--- src/rtl/rv_alu_exec.sv ---
// rv_alu_exec: execute-stage ALU with valid/ready handshakes on both sides.
//
// Ops (alu_op_sel_i): 0000 AND, 0001 OR, 0010 ADD, 0110 SUB, 0111 SLT (signed),
// 1100 NOR, 0011 SLL, 0100 SRL, 0101 SRA. Every other code is illegal: the result
// is 0 with illegal_o = 1.
//
// Build option: define RV_ALU_BARREL_SHIFT_EN to compute shifts with a single-cycle
// barrel shifter. Without it, shifts run on an iterative 1-bit-per-cycle shifter
// that stalls the input side. Results are identical in both builds.
//
// Ports:
//   clk_i, rst_n_i        clock (rising edge), asynchronous active-low reset
//   flush_i               synchronous flush; drops in-flight work and the output valid
//   in_valid_i/in_ready_o input handshake
//   alu_op_sel_i          operation code
//   op_a_i, op_b_i        operands; shift amount is op_b_i[SHW-1:0]
//   rd_i                  destination tag, carried through to rd_o
//   out_valid_o/out_ready_i output handshake
//   result_o, zero_o, illegal_o, rd_o  registered result and flags
//   busy_o                iterative shift in progress
module rv_alu_exec #(
  parameter int unsigned XLEN = 32
) (
  input  logic            clk_i,
  input  logic            rst_n_i,
  input  logic            flush_i,
  input  logic            in_valid_i,
  output logic            in_ready_o,
  input  logic [3:0]      alu_op_sel_i,
  input  logic [XLEN-1:0] op_a_i,
  input  logic [XLEN-1:0] op_b_i,
  input  logic [4:0]      rd_i,
  output logic            out_valid_o,
  input  logic            out_ready_i,
  output logic [XLEN-1:0] result_o,
  output logic            zero_o,
  output logic            illegal_o,
  output logic [4:0]      rd_o,
  output logic            busy_o
);

  localparam int unsigned SHW = $clog2(XLEN);

  localparam logic [3:0] OpAnd = 4'b0000;
  localparam logic [3:0] OpOr  = 4'b0001;
  localparam logic [3:0] OpAdd = 4'b0010;
  localparam logic [3:0] OpSll = 4'b0011;
  localparam logic [3:0] OpSrl = 4'b0100;
  localparam logic [3:0] OpSra = 4'b0101;
  localparam logic [3:0] OpSub = 4'b0110;
  localparam logic [3:0] OpSlt = 4'b0111;
  localparam logic [3:0] OpNor = 4'b1100;

  logic [SHW-1:0]  shamt;
  logic [XLEN-1:0] alu_res;
  logic            op_illegal;
  logic            op_is_shift;
  logic            slot_free;
  logic            accept;

  logic            load_en;
  logic [XLEN-1:0] load_val;
  logic            load_ill;
  logic [4:0]      load_rd;

  logic            valid_q;
  logic [XLEN-1:0] result_q;
  logic            zero_q;
  logic            illegal_q;
  logic [4:0]      rd_q;

  assign shamt     = op_b_i[SHW-1:0];
  assign slot_free = !valid_q || out_ready_i;
  assign accept    = in_valid_i && in_ready_o;

  // Single-cycle result for everything the FSM does not have to iterate on.
  always_comb begin
    alu_res     = '0;
    op_illegal  = 1'b0;
    op_is_shift = 1'b0;
    case (alu_op_sel_i)
      OpAnd: alu_res = op_a_i & op_b_i;
      OpOr:  alu_res = op_a_i | op_b_i;
      OpAdd: alu_res = op_a_i + op_b_i;
      OpSub: alu_res = op_a_i - op_b_i;
      OpSlt: alu_res = {{(XLEN-1){1'b0}}, ($signed(op_a_i) < $signed(op_b_i))};
      OpNor: alu_res = ~(op_a_i | op_b_i);
`ifdef RV_ALU_BARREL_SHIFT_EN
      OpSll: begin
        op_is_shift = 1'b1;
        alu_res     = op_a_i << shamt;
      end
      OpSrl: begin
        op_is_shift = 1'b1;
        alu_res     = op_a_i >> shamt;
      end
      OpSra: begin
        op_is_shift = 1'b1;
        alu_res     = $signed(op_a_i) >>> shamt;
      end
`else
      // Only the zero-shift case completes here; non-zero amounts go to the FSM.
      OpSll, OpSrl, OpSra: begin
        op_is_shift = 1'b1;
        alu_res     = op_a_i;
      end
`endif
      default: op_illegal = 1'b1;
    endcase
  end

`ifdef RV_ALU_BARREL_SHIFT_EN

  assign in_ready_o = slot_free && !flush_i;
  assign busy_o     = 1'b0;

  always_comb begin
    load_en  = accept;
    load_val = alu_res;
    load_ill = op_illegal;
    load_rd  = rd_i;
  end

`else

  typedef enum logic [1:0] {StIdle, StShift, StDone} state_e;

  localparam logic [SHW-1:0] CntOne = SHW'(1);

  state_e          state_q;
  logic [XLEN-1:0] work_q;
  logic [SHW-1:0]  cnt_q;
  logic [3:0]      op_q;
  logic [4:0]      tag_q;
  logic [XLEN-1:0] shift_step;
  logic            shift_start;

  function automatic logic [XLEN-1:0] shift1(input logic [3:0] op, input logic [XLEN-1:0] v);
    logic [XLEN-1:0] r;
    case (op)
      OpSll:   r = {v[XLEN-2:0], 1'b0};
      OpSrl:   r = {1'b0, v[XLEN-1:1]};
      default: r = {v[XLEN-1], v[XLEN-1:1]};
    endcase
    return r;
  endfunction

  assign shift_step  = shift1(op_q, work_q);
  assign shift_start = op_is_shift && (shamt != '0);
  assign in_ready_o  = (state_q == StIdle) && slot_free && !flush_i;
  assign busy_o      = (state_q == StShift);

  always_comb begin
    load_en  = 1'b0;
    load_val = alu_res;
    load_ill = op_illegal;
    load_rd  = rd_i;
    unique case (state_q)
      StIdle: load_en = accept && !shift_start;
      // The last shift step writes straight to the output when the slot is free,
      // so an unstalled shift completes shamt + 1 cycles after accept.
      StShift: begin
        if (cnt_q == CntOne && slot_free) begin
          load_en  = 1'b1;
          load_val = shift_step;
          load_ill = 1'b0;
          load_rd  = tag_q;
        end
      end
      StDone: begin
        if (slot_free) begin
          load_en  = 1'b1;
          load_val = work_q;
          load_ill = 1'b0;
          load_rd  = tag_q;
        end
      end
      default: load_en = 1'b0;
    endcase
  end

  always_ff @(posedge clk_i or negedge rst_n_i) begin
    if (!rst_n_i) begin
      state_q <= StIdle;
      work_q  <= '0;
      cnt_q   <= '0;
      op_q    <= '0;
      tag_q   <= '0;
    end else if (flush_i) begin
      state_q <= StIdle;
      cnt_q   <= '0;
    end else begin
      unique case (state_q)
        StIdle: begin
          if (accept && shift_start) begin
            work_q  <= op_a_i;
            op_q    <= alu_op_sel_i;
            tag_q   <= rd_i;
            cnt_q   <= shamt;
            state_q <= StShift;
          end
        end
        StShift: begin
          work_q <= shift_step;
          cnt_q  <= cnt_q - CntOne;
          if (cnt_q == CntOne) begin
            // DONE only holds the finished value while downstream is stalled.
            state_q <= slot_free ? StIdle : StDone;
          end
        end
        StDone: begin
          if (slot_free) state_q <= StIdle;
        end
        default: state_q <= StIdle;
      endcase
    end
  end

`endif

  always_ff @(posedge clk_i or negedge rst_n_i) begin
    if (!rst_n_i) begin
      valid_q   <= 1'b0;
      result_q  <= '0;
      zero_q    <= 1'b0;
      illegal_q <= 1'b0;
      rd_q      <= '0;
    end else if (flush_i) begin
      // result_q is kept but no longer valid.
      valid_q <= 1'b0;
    end else begin
      if (out_ready_i) valid_q <= 1'b0;
      if (load_en) begin
        valid_q   <= 1'b1;
        result_q  <= load_val;
        zero_q    <= (load_val == '0);
        illegal_q <= load_ill;
        rd_q      <= load_rd;
      end
    end
  end

  assign out_valid_o = valid_q;
  assign result_o    = result_q;
  assign zero_o      = zero_q;
  assign illegal_o   = illegal_q;
  assign rd_o        = rd_q;

endmodule

--- config.mk ---
export PLATFORM = asap7
export DESIGN_NAME = rv_alu_exec
export DESIGN_NICKNAME = d
export VERILOG_FILES = /design/src/rtl/rv_alu_exec.sv
export SDC_FILE = /design/constraint.sdc
export NUM_CORES = 1
export LEC_CHECK = 0
export BUFFER_PORTS_ARGS = -buffer_cell BUFx4_ASAP7_75t_R
export CORE_ASPECT_RATIO = 0.8
export CORE_MARGIN = 1
export CORE_UTILIZATION = 60
export CORNER = BC
export DETAILED_ROUTE_END_ITERATION = 6
export PLACE_DENSITY = 0.78
export SYNTH_ARGS = -nofsm -noshare
export SYNTH_HDL_FRONTEND = slang
export SYNTH_SLANG_ARGS = --single-unit
--- constraint.sdc ---
# times in ps, capacitances in fF
create_clock -name clk_i -period 680 [get_ports clk_i]
set_clock_uncertainty 20 [all_clocks]
set_input_delay 170 -clock clk_i [delete_from_list [all_inputs] [get_ports clk_i]]
set_output_delay 170 -clock clk_i [all_outputs]
set_load 1 [all_outputs]
Word-level counts from Yosys, hierarchy flattened
Cells that the tools add are included.
{ "word_totals": {"inputBits": 78, "output_inout_bits": 42, "reg_bits": 88} }
{ "op_classes": {"n_addsub": 3, "n_lt_le_gt_ge": 1, "n_eq_ne": 17, "reduce_logical": 25, "bitwise": 4, "n_mux": 30} }
{ "ops": {"columns": ["cell", "count"], "rows": [
  ["$pmux W32 S7", 1],
  ["$pmux W32 S2", 3],
  ["$mux W32", 3],
  ["$add A32 B32 Y32", 1],
  ["$and A32 B32 Y32", 1],
  ["$logic_not A32 Y1", 1],
  ["$lt A32 B32 Y1", 1],
  ["$not A32 Y32", 1],
  ["$or A32 B32 Y32", 1],
  ["$sub A32 B32 Y32", 1],
  ["$eq A4 B3 Y1 const B", 5],
  ["$mux W5", 4],
  ["$pmux W5 S2", 2],
  ["$eq A4 B2 Y1 const B", 3],
  ["$mux W2", 5],
  ["$mux W1", 9],
  ["$reduce_and A3 Y1", 3],
  ["$reduce_or A9 Y1", 1],
  ["$logic_and A1 B1 Y1", 7],
  ["$ne A3 B2 Y1 const B", 2],
  ["$pmux W2 S3", 1],
  ["$reduce_bool A3 Y1", 2],
  ["$eq A5 B1 Y1 const B", 1],
  ["$reduce_bool A5 Y1", 1],
  ["other kinds (17)", 20]
]} }

Depth between registers and ports, before layout
Gate-level depths: netlist of the first run.
{ "logic_depth": {"ltp_word": 9, "depth_mapped": 22, "depth_no_buf": 20} }

Worst setup path before layout of the first run
Ideal clock, no wire load.
{ "synth_timing": {"path_type": "input to register", "from": "input op_a_i[12]", "to": "register zero_q (netlist: zero_o)", "arrival_time_ps": 592.3, "n_path_buf": 2, "path_slack_ps": 53.1, "path_stages": 22, "t_required_ps": 645.4, "cell_sequence": "BUFx3 XOR2x2 BUFx4f OR2x2 OR4x1 AO21x1 AND4x1 OR2x2 OA21x2 NOR2x1 OR2x2 FAx1 AND5x1 AO21x1 AOI21x1 OA21x2 AND4x1 AND5x1 AND5x1 AND5x1 AND5x1 AO21x2"} }
{ "synth_between": {"elab_chain_cells": 6} }
{ "synth_rtl": {"columns": ["item", "line_no", "text"], "rows": [
  ["from (decl)", "30", "input logic [XLEN-1:0] op_a_i,"],
  ["branches (longest 2 deep; another with $sub A32 B32 Y32)", null, null],
  ["$pmux W32 S7 (*)", "81", "case (alu_op_sel_i)"],
  ["$mux W32, on equally long branches", "171, 163", null],
  ["$pmux W32 S2 (*)", "158", "unique case (state_q)"],
  ["$logic_not A32 Y1 (*)", "236", "zero_q <= (load_val == '0);"],
  ["to (signal assigned)", "236", null],
  ["to (decl)", "68", "logic zero_q;"]
]} }
Every way passes the cells marked *.
A chain may end at the register's enable or synchronous reset.

Final worst setup path of the first run
{ "layout_timing": {"from": "input op_a_i[8]", "to": "register zero_q (netlist: zero_o)"} }
Same word-level chain as after synthesis.

==> impl_metrics.ini, run 1 <==
[floorplanning]
start_util_pct = 61.0
die_x_um = 21.2
ios = 120
fp.dieArea_sq_um = 367
row_count = 56
core_region_area_sq_um = 289
die_y_um = 17.3

[route]
dr_wl_m4_um = 948
via_per_inst = 9.12
vias = 15800
drt.antenna.violating_nets = 0
first_pass_iters = 4
wl_per_cell_um = 2.88
routed_wl_mm = 4.99
drc = 0
initialDrtViolationCount = 524
routedLengthm2_mm = 1.73
route.m3.wl_mm = 2.22

[grt]
grt_usage_pct = 15.9
grt_overflow_total = 0
grt_pass1_vias = 13400
grt_pass1_wl_mm = 7.47
grt_max_degree = 89

[logic_synthesis]
synth_top_area_share_pct = 18.9
syn_area_per_cell_sq_um = 0.117
synth-simple-area-share_pct = 24.2
synth_compound_area_share_pct = 39.1
synth_adder_area_share_pct = 3.62
ys_dominant_reg_cell = DFFASRHQNx1
yosysUniqueCellTypes = 51
synth_comb_area_leader = compound AO/OA/AOI/OAI gates
synth_area_leaders = DFFASRHQNx1 (19%), AO21x1 (8.9%), OA211x2 (5.3%), OA21x2 (5.3%), AND2x2 (5.0%)
yosysTopAreaCell = DFFASRHQNx1
yosysWarnings = 1
ys_ff_latch = 88
synth_seq_area_share_pct = 18.9
synth_area_sq_um = 176
synthCells = 1504
synth_xor_area_share_pct = 5.73
synthArstFlopShare_pct = 100

[sta]
post-route-min-period_ps = 603
relSlewSlack_pct = 41.3
fin_crit_sh_pct = 88.7
hold_viol = 0
rsz0062_at_grt = false
worst_slack_ps = 76.9
setup_viol = 0
tns_ps = 0
worst_pin_slew_ps = 188
fmax_mhz = 1660
maxSlewViolCount = 0

[final_layout]
mostFrequentLayoutCells = AO21x1 (180), BUFx4 (128), INVx1 (117), AND2x2 (100), AND3x1 (92)
layout-drive-gt1-share_pct = 39.3
nFillCells = 1628
mostFrequentLayoutCell = AO21x1
area_growth_pct = 7.34
layout.nets = 1697
diodes = 0
final_util_pct = 65.4

[placement]
place_ws_ps = 30.9
port_buffers = 119
post-dp-hpwl_mm = 3.82
gp_congestion = 0.649

[worst_setup_path]
ff2ff_path_depth = 13
path_class = in2reg
cp_max_fo = 12
worstPathArrival_ps = 620
cp.required_ps = 697
end_kind = flip-flop
crit_path_start_kind = primary input

[clocking]
cts_resized = 0
cts-root-buf = BUFx4
cts_sinks = 88
path_clk_slew_ps = 21
cts_hold_buf = 0
clk_path_buf_depth = 2
cts_tree = built
cts_setup_buffers = 0
clk_latency_ps = 50
ctsHtreeMaxLevel = 3
cts_buffers = 9

[outcome]
status = finished clean

[pwr]
irDropWorstVdd_uv = 2080
p_per_area_nw_per_um2 = 5040
p_leak_nw = 116

[min_path]
hold_depth = 1
hold_path.class = reg2reg

[flow_run]
maxCapViolations = 0
[cell families after synthesis]
family | Yosys count
buf+inv | 243
xor+xnor | 63
flops | 88
simple gates | 467
compound gates | 595
fa+ha+maj | 47
other cells | 1
[cells in the mapped netlist, types with 8 or more instances]
library cell  count
BUFx3            12
INVx1           117
AOI21x1          70
NOR2x1           44
AO31x2            8
AOI22x1          19
OA222x2           9
AO22x1           14
OA211x2          80
OR2x2            50
OAI21x1          18
BUFx2           103
OR4x1            11
OAI22x1          10
XOR2x2           32
OA21x2           91
AO221x1          18
AND3x1           92
OR3x1            45
OA22x2           20
AOI221x1         12
MAJx2            44
AO32x1           25
AND2x2          100
DFFASRHQNx1      88
AOI211x1         10
AND5x1            9
XNOR2x2          31
AND4x1           23
NAND2x1          77
AO21x1          180
[flip-flops by register name, indices dropped and copies added (netlist names)]
| signal | cells |
|---|---|
| tag_q | 5 |
| out_valid_o | 1 |
| result_o | 32 |
| op_q | 4 |
| rd_o | 5 |
| state_q | 2 |
| illegal_o | 1 |
| work_q | 32 |
| zero_o | 1 |
| cnt_q | 5 |
[critical path, cell delays in order]
cell and delay [ps]:
BUFx4 22, XOR2x2 30, OR4x1 32, OR4x1 27
AO21x1 19, AND4x1 14, OR2x2 19, OA21x2 20
NOR2x1 8, OR2x2 15, FAx1 12, AND5x1 22
AO21x1 17, AOI21x1 10, OA21x2 20, AND4x1 21
AND5x1 30, AND5x1 30, AND5x1 29, AND5x1 30
AO21x2 15
[per-layer routing]
| layer | vias up | global-route usage [%] | share of wire (%) |
|---|---|---|---|
| M7 | - | 0 | 0 |
| M6 | 0 | 0 | 0.080 |
| M5 | 2 | 2.10 | 1.8 |
| M4 | 124 | 6.94 | 19 |
| M3 | 1587 | 29.2 | 44 |
| M2 | 8480 | 39.8 | 35 |
| M1 | 5609 | - | - |
[through the flow]
stage / hold slack, ps / instance area [sq um] / instances / total power, mW
floorplan: 16.9 / 180 / 1591 / 0.716
global placement: 19.3 / 187 / 1717 / 0.821
detailed placement: 19.3 / 187 / 1717 / 0.827
CTS: 19.2 / 189 / 1733 / 0.944
global route: 20.7 / 189 / 1733 / 0.977
finish: 19.7 / 189 / 1733 / 0.953
[path summary, 6_finish.rpt]
check	start	end	slack, ps
worst max-delay path	op_a_i[8]	zero_o	77
worst min-delay path	result_o[1]	result_o[1]	20
worst max register to register	state_q[0]	zero_o	186
worst min register to register	result_o[1]	result_o[1]	20
max in group asynchronous	rst_n_i	work_q[14]	467
min in group asynchronous	rst_n_i	tag_q[1]	119
[area by class of cell]
cell class	instances	area, sq um	area share, %
multi-input cells	1172	128	67.6
flip-flops and latches	88	33.4	17.6
repair buffers	137	13.7	7.25
inverters	120	5.31	2.81
tie cells	88	3.85	2.03
well taps	112	3.27	1.73
clock buffers	11	1.22	0.647
clock inverters	5	0.467	0.247
[report_power, final]
group | total (mW) | switching (mW) | internal, mW | leakage [nW]
Combinational | 0.521 | 0.264 | 0.257 | 105
Clock | 0.122 | 0.0729 | 0.0489 | 1.32
Sequential | 0.310 | 0.0561 | 0.254 | 10.4
Total | 0.953 | 0.393 | 0.560 | 116
Note: power is estimated with default switching activity, not from simulation.
==> inputs of run 2 (changes only) <==
--- a/config.mk
+++ b/config.mk
@@ -5,13 +5,16 @@
 export SDC_FILE = /design/constraint.sdc
 export NUM_CORES = 1
 export LEC_CHECK = 0
+export ABC_AREA = 1
 export BUFFER_PORTS_ARGS = -buffer_cell BUFx4_ASAP7_75t_R
+export CELL_PAD_IN_SITES_DETAIL_PLACEMENT = 0
+export CELL_PAD_IN_SITES_GLOBAL_PLACEMENT = 1
 export CORE_ASPECT_RATIO = 0.8
 export CORE_MARGIN = 1
-export CORE_UTILIZATION = 60
+export CORE_UTILIZATION = 48
 export CORNER = BC
 export DETAILED_ROUTE_END_ITERATION = 6
-export PLACE_DENSITY = 0.78
+export PLACE_DENSITY_LB_ADDON = 0.1
 export SYNTH_ARGS = -nofsm -noshare
 export SYNTH_HDL_FRONTEND = slang
 export SYNTH_SLANG_ARGS = --single-unit
==> impl_metrics.ini, run 2 <==
[pwr]
pwr-share-seq_pct = 28.2
irDropWorstVdd_uv = 1710
p_leak_nw = 117
clkPwrFrac_pct = 15.6
combPwrFrac_pct = 56.2
total_power_mw = 1.01
p_sw_uw = 460
swShare_pct = 45.7
p_per_area_nw_per_um2 = 4800
p_int_uw = 547

[final_layout]
nFillCells = 2368
area_growth_pct = 8.03
mostFrequentLayoutCells = NOR2x1 (315), NAND2x1 (251), INVx1 (248), AO21x1 (200), AOI21x1 (180)
layout-drive-gt1-share_pct = 17.1
layout.nets = 2030
mostFrequentLayoutCell = NOR2x1
design_area_sq_um = 210
diodes = 0

[logic_synthesis]
ys_dominant_reg_cell = DFFASRHQNx1
yosysTopAreaCell = DFFASRHQNx1
synth.most_common_cell = NOR2x1
syn_area_per_cell_sq_um = 0.107
ys_ff_latch = 88
yosysWarnings = 1
synthTopCellsByCount = NOR2x1 (316), NAND2x1 (251), INVx1 (248)
synth_seq_area_share_pct = 17.2
synth_top_area_share_pct = 17.2
yosysUniqueCellTypes = 38
synthArstFlopShare_pct = 100
synth_area_leaders = DFFASRHQNx1 (17%), NOR2x1 (14%), NAND2x1 (11%), AOI21x1 (11%), AO21x1 (9.0%)
synth_area_sq_um = 194
synthCells = 1816

[sta]
fmax_mhz = 1910
tns_ps = 0
rsz0062_at_grt = false
setup_viol = 0
worst_slack_ps = 158
fin_crit_sh_pct = 76.8
post-route-min-period_ps = 522
hold_slack_ps = 20.1
maxSlewViolCount = 0
relSlewSlack_pct = 12.5
hold_viol = 0
worst_pin_slew_ps = 280

[floorplanning]
ios = 120
start_util_pct = 48.5
fp.dieArea_sq_um = 490
die_x_um = 24.5
core_region_area_sq_um = 400
row_count = 66
die_y_um = 20.0

[grt]
grt_pass1_wl_mm = 8.02
grt_overflow_total = 0
grt_usage_pct = 13.4
grt_pass1_vias = 13800
grt_max_degree = 89

[outcome]
status = finished clean

[worst_setup_path]
cp.required_ps = 697
cp_max_fo = 7
crit_path_start_kind = primary input
end_kind = flip-flop
worstPathArrival_ps = 540
path_class = in2reg

[route]
dr_wl_m4_um = 502
first_pass_iters = 4
via_per_inst = 7.61
routed_wl_mm = 5.46
initialDrtViolationCount = 291
drc = 0
drt.antenna.violating_nets = 0
wl_per_cell_um = 2.62
vias = 15900
routedLengthm2_mm = 2.19
route.m3.wl_mm = 2.64

[placement]
place_ws_ps = 121
post-dp-hpwl_mm = 4.49
gp_congestion = 0.631
port_buffers = 119
post_dp_cell_area_sq_um = 207

[clocking]
ctsHtreeMaxLevel = 3
path_clk_slew_ps = 14
cts_setup_buffers = 0
cts_sinks = 88
clk_path_buf_depth = 2
cts_buffers = 9
cts-root-buf = BUFx8
cts_resized = 0
clk_latency_ps = 44
cts_tree = built
cts_hold_buf = 0

[flow_run]
maxCapViolations = 0

[min_path]
hold_path.class = reg2reg
[run 2: path summary, 6_finish.rpt]
kind	start	slack (ps)	depth (start not counted)	endpoint
min in group asynchronous	rst_n_i	121	1	result_o[25]
max in group asynchronous	rst_n_i	435	1	work_q[3]
worst max-delay path	op_a_i[3]	158	23	zero_o
worst min register to register	result_o[1]	20	1	result_o[1]
worst max register to register	state_q[1]	237	11	result_o[26]
worst min-delay path	result_o[1]	20	1	result_o[1]
[run 2: logic make-up (layout without fill, tap and decap cells)]
| family | after synthesis | in the layout | share of synthesized area, % |
|---|---|---|---|
| and+or+nand+nor | 685 | 685 | 32.3 |
| other | 1 | 88 | 0.0225 |
| AOI/OAI and AO/OA | 613 | 613 | 34.4 |
| DFF | 88 | 88 | 17.2 |
| buffers and inverters | 358 | 409 | 10.2 |
| xor gates and xnor gates | 66 | 66 | 5.45 |
| adders and majority gates | 5 | 5 | 0.450 |
[run 2: critical path, stage by stage]
cell and delay (ps):
BUFx4 20, XOR2x2 38, NOR2x2 14, NAND2x1 11, NOR2x1 17, OAI21x1 18
AOI21x1 14, AOI21x1 15, INVx1 12, AO221x1 28, FAx1 21, AND3x1 22
AOI21x1 9, NAND3x1 14, AOI21x1 13, NAND3x1 20, NOR3x1 13, NAND3x1 13
NOR2x1 11, NAND2x1 10, NOR2x1 9, NAND2x1 12, OAI21x1 7
[run 2: area by class of cell]
class	count	area, sq um	share of cell area, %
tie	88	3.85	1.83
sequential	88	33.4	15.9
multi-input combinational	1369	141	67.2
inverter	261	11.6	5.54
clock buffer	10	1.81	0.861
tap	132	3.85	1.83
clock inverter	6	0.991	0.472
timing repair buffer	132	13.3	6.36
[run 2: per-stage QoR]
stage | instances | util, %
after global routing | 2086 | 52.4
after floorplan | 1903 | -
after global placement | 2070 | 51.7
after CTS | 2086 | 52.4
final | 2086 | 52.4
after detailed placement | 2070 | 51.7
[run 2: routing by layer]
layer / up-vias / global-route usage, % / share of wire (%)
M1: 6025 / - / -
M2: 8777 / 33.5 / 40
M3: 952 / 26.7 / 48
M4: 114 / 2.56 / 9.2
M5: 0 / 2.00 / 2.2
M6: 0 / 0 / 0
M7: - / 0 / 0
[run 2: power by group through the flow]
stage,logic (mW),registers (mW),clock network [mW]
global route,0.589,0.287,0.164
finish,0.566,0.284,0.157
CTS,0.564,0.284,0.159
floorplan,0.463,0.281,0
detailed placement,0.562,0.287,0
global placement,0.560,0.287,0
==> inputs of run 3 (changes only) <==
==> constraint.sdc (replaced) <==
# times in ps, capacitances in fF
create_clock -name clk_i -period 540 [get_ports clk_i]
set_clock_uncertainty 20 [all_clocks]
set_input_delay 135 -clock clk_i [delete_from_list [all_inputs] [get_ports clk_i]]
set_output_delay 135 -clock clk_i [all_outputs]
set_load 1 [all_outputs]
==> impl_metrics.ini, run 3 (synthesized netlist as in run 2, its figures left out) <==
[outcome]
status = finished clean

[sta]
relSlewSlack_pct = 1.09
tns_ps = 0
hold_slack_ps = 21.1
maxSlewViolCount = 0
worst_slack_ps = 65.1
worst_pin_slew_ps = 316
hold_viol = 0
setup_viol = 0
post-route-min-period_ps = 475
fin_crit_sh_pct = 87.9
fmax_mhz = 2110
rsz0062_at_grt = false

[final_layout]
nFillCells = 2357
area_growth_pct = 8.28
layout.nets = 2038
mostFrequentLayoutCell = NOR2x1
layout-drive-gt1-share_pct = 17.5
final_util_pct = 52.5
mostFrequentLayoutCells = NOR2x1 (315), NAND2x1 (251), INVx1 (248), AO21x1 (200), AOI21x1 (180)
diodes = 0

[grt]
grt_pass1_vias = 13800
grt_max_degree = 89
m2_usage_pct = 33.9
grtUsagem3_pct = 27.4
grt_pass1_wl_mm = 8.15
grt_overflow_total = 0
busiest_layer = M2
grt_use_m4_pct = 2.88
grt_usage_pct = 13.6

[clocking]
cts_buffers = 9
clk_path_buf_depth = 2
path_clk_slew_ps = 13
cts_hold_buf = 0
clk_latency_ps = 43
cts_resized = 0
cts-root-buf = BUFx8
ctsHtreeMaxLevel = 3
cts_tree = built
cts_setup_buffers = 0
cts_sinks = 88

[floorplanning]
die_y_um = 20.0
start_util_pct = 48.5
die_x_um = 24.5
ios = 120
core_region_area_sq_um = 400
row_count = 66
fp.dieArea_sq_um = 490

[route]
initialDrtViolationCount = 229
drc = 0
via_per_inst = 7.61
drt.antenna.violating_nets = 0
vias = 15900
first_pass_iters = 4
routed_wl_mm = 5.56
wl_per_cell_um = 2.65

[pwr]
irDropWorstVdd_uv = 2220
total_power_mw = 1.28
p_per_area_nw_per_um2 = 6060
p_leak_nw = 118

[placement]
post-dp-hpwl_mm = 4.56
gp_congestion = 0.617
place_ws_ps = 23.9
port_buffers = 119

[worst_setup_path]
worstPathArrival_ps = 493
cp.required_ps = 558
crit_path_start_kind = primary input
r2r-end = zero_o
ff2ff_path_depth = 16
cp_max_fo = 7
regToRegSetupSlack_ps = 144
path_class = in2reg
r2r_start = state_q[1]
end_kind = flip-flop

[min_path]
holdPathEnd = result_o[1]
min-delay-start = result_o[1]
hold_depth = 1
hold_path.class = reg2reg

[flow_run]
maxCapViolations = 0
[run 3: cell types whose count changed in the layout (fill, tap and decap cells not counted), sizes merged]
cell     delta
BUF        +11
CKINVDC     -2
INV         -1
[run 3: critical path: stages]
cell and delay (ps):
BUFx4 21, XOR2x2 36, NOR2x2 16, NAND2x1 11, NOR2x1 17, OAI21x1 17
AOI21x1 13, AOI21x1 15, INVx1 11, AO221x1 26, FAx1 17, AND3x1 22
AOI21x1 9, NAND3x1 14, AOI21x1 13, NAND3x1 20, NOR3x1 14, NAND3x1 13
NOR2x1 11, NAND2x1 10, NOR2x1 9, NAND2x1 11, OAI21x1 7
[run 3: worst max path at each step]
stage,from,endpoint,depth (start not counted)
finish,op_b_i[4],zero_o,23
global route,op_a_i[3],zero_o,23
CTS,op_a_i[3],zero_o,23
detailed placement,op_a_i[3],zero_o,23
global placement,op_a_i[3],zero_o,23
floorplan,op_a_i[9],zero_o,23
[run 3: power by group]
part | internal [mW] | switching (mW) | total (mW)
Sequential | 0.294 | 0.0638 | 0.357
Clock | 0.109 | 0.0942 | 0.203
Combinational | 0.300 | 0.414 | 0.715
[run 3: layout make-up]
cell class	instances	area, sq um	area share (%)
multi-input combinational	1369	141	67.1
sequential	88	33.4	15.9
timing repair buffer	140	14.2	6.73
inverter	261	11.6	5.52
tap	132	3.85	1.83
tie	88	3.85	1.83
clock buffer	13	2.19	1.04
clock inverter	3	0.277	0.132
[run 3: routing by layer]
layer / vias up / wire length (um)
M1: 6041 / -
M2: 8823 / 2210
M3: 953 / 2710
M4: 128 / 528
M5: 0 / 108
M6: 0 / 0
M7: - / 0
[run 3: per-stage QoR]
step / instance area, sq um / std cells
floorplan: 198 / 1903
global placement: 208 / 2078
detailed placement: 208 / 2078
CTS: 210 / 2094
global route: 210 / 2094
finish: 210 / 2094
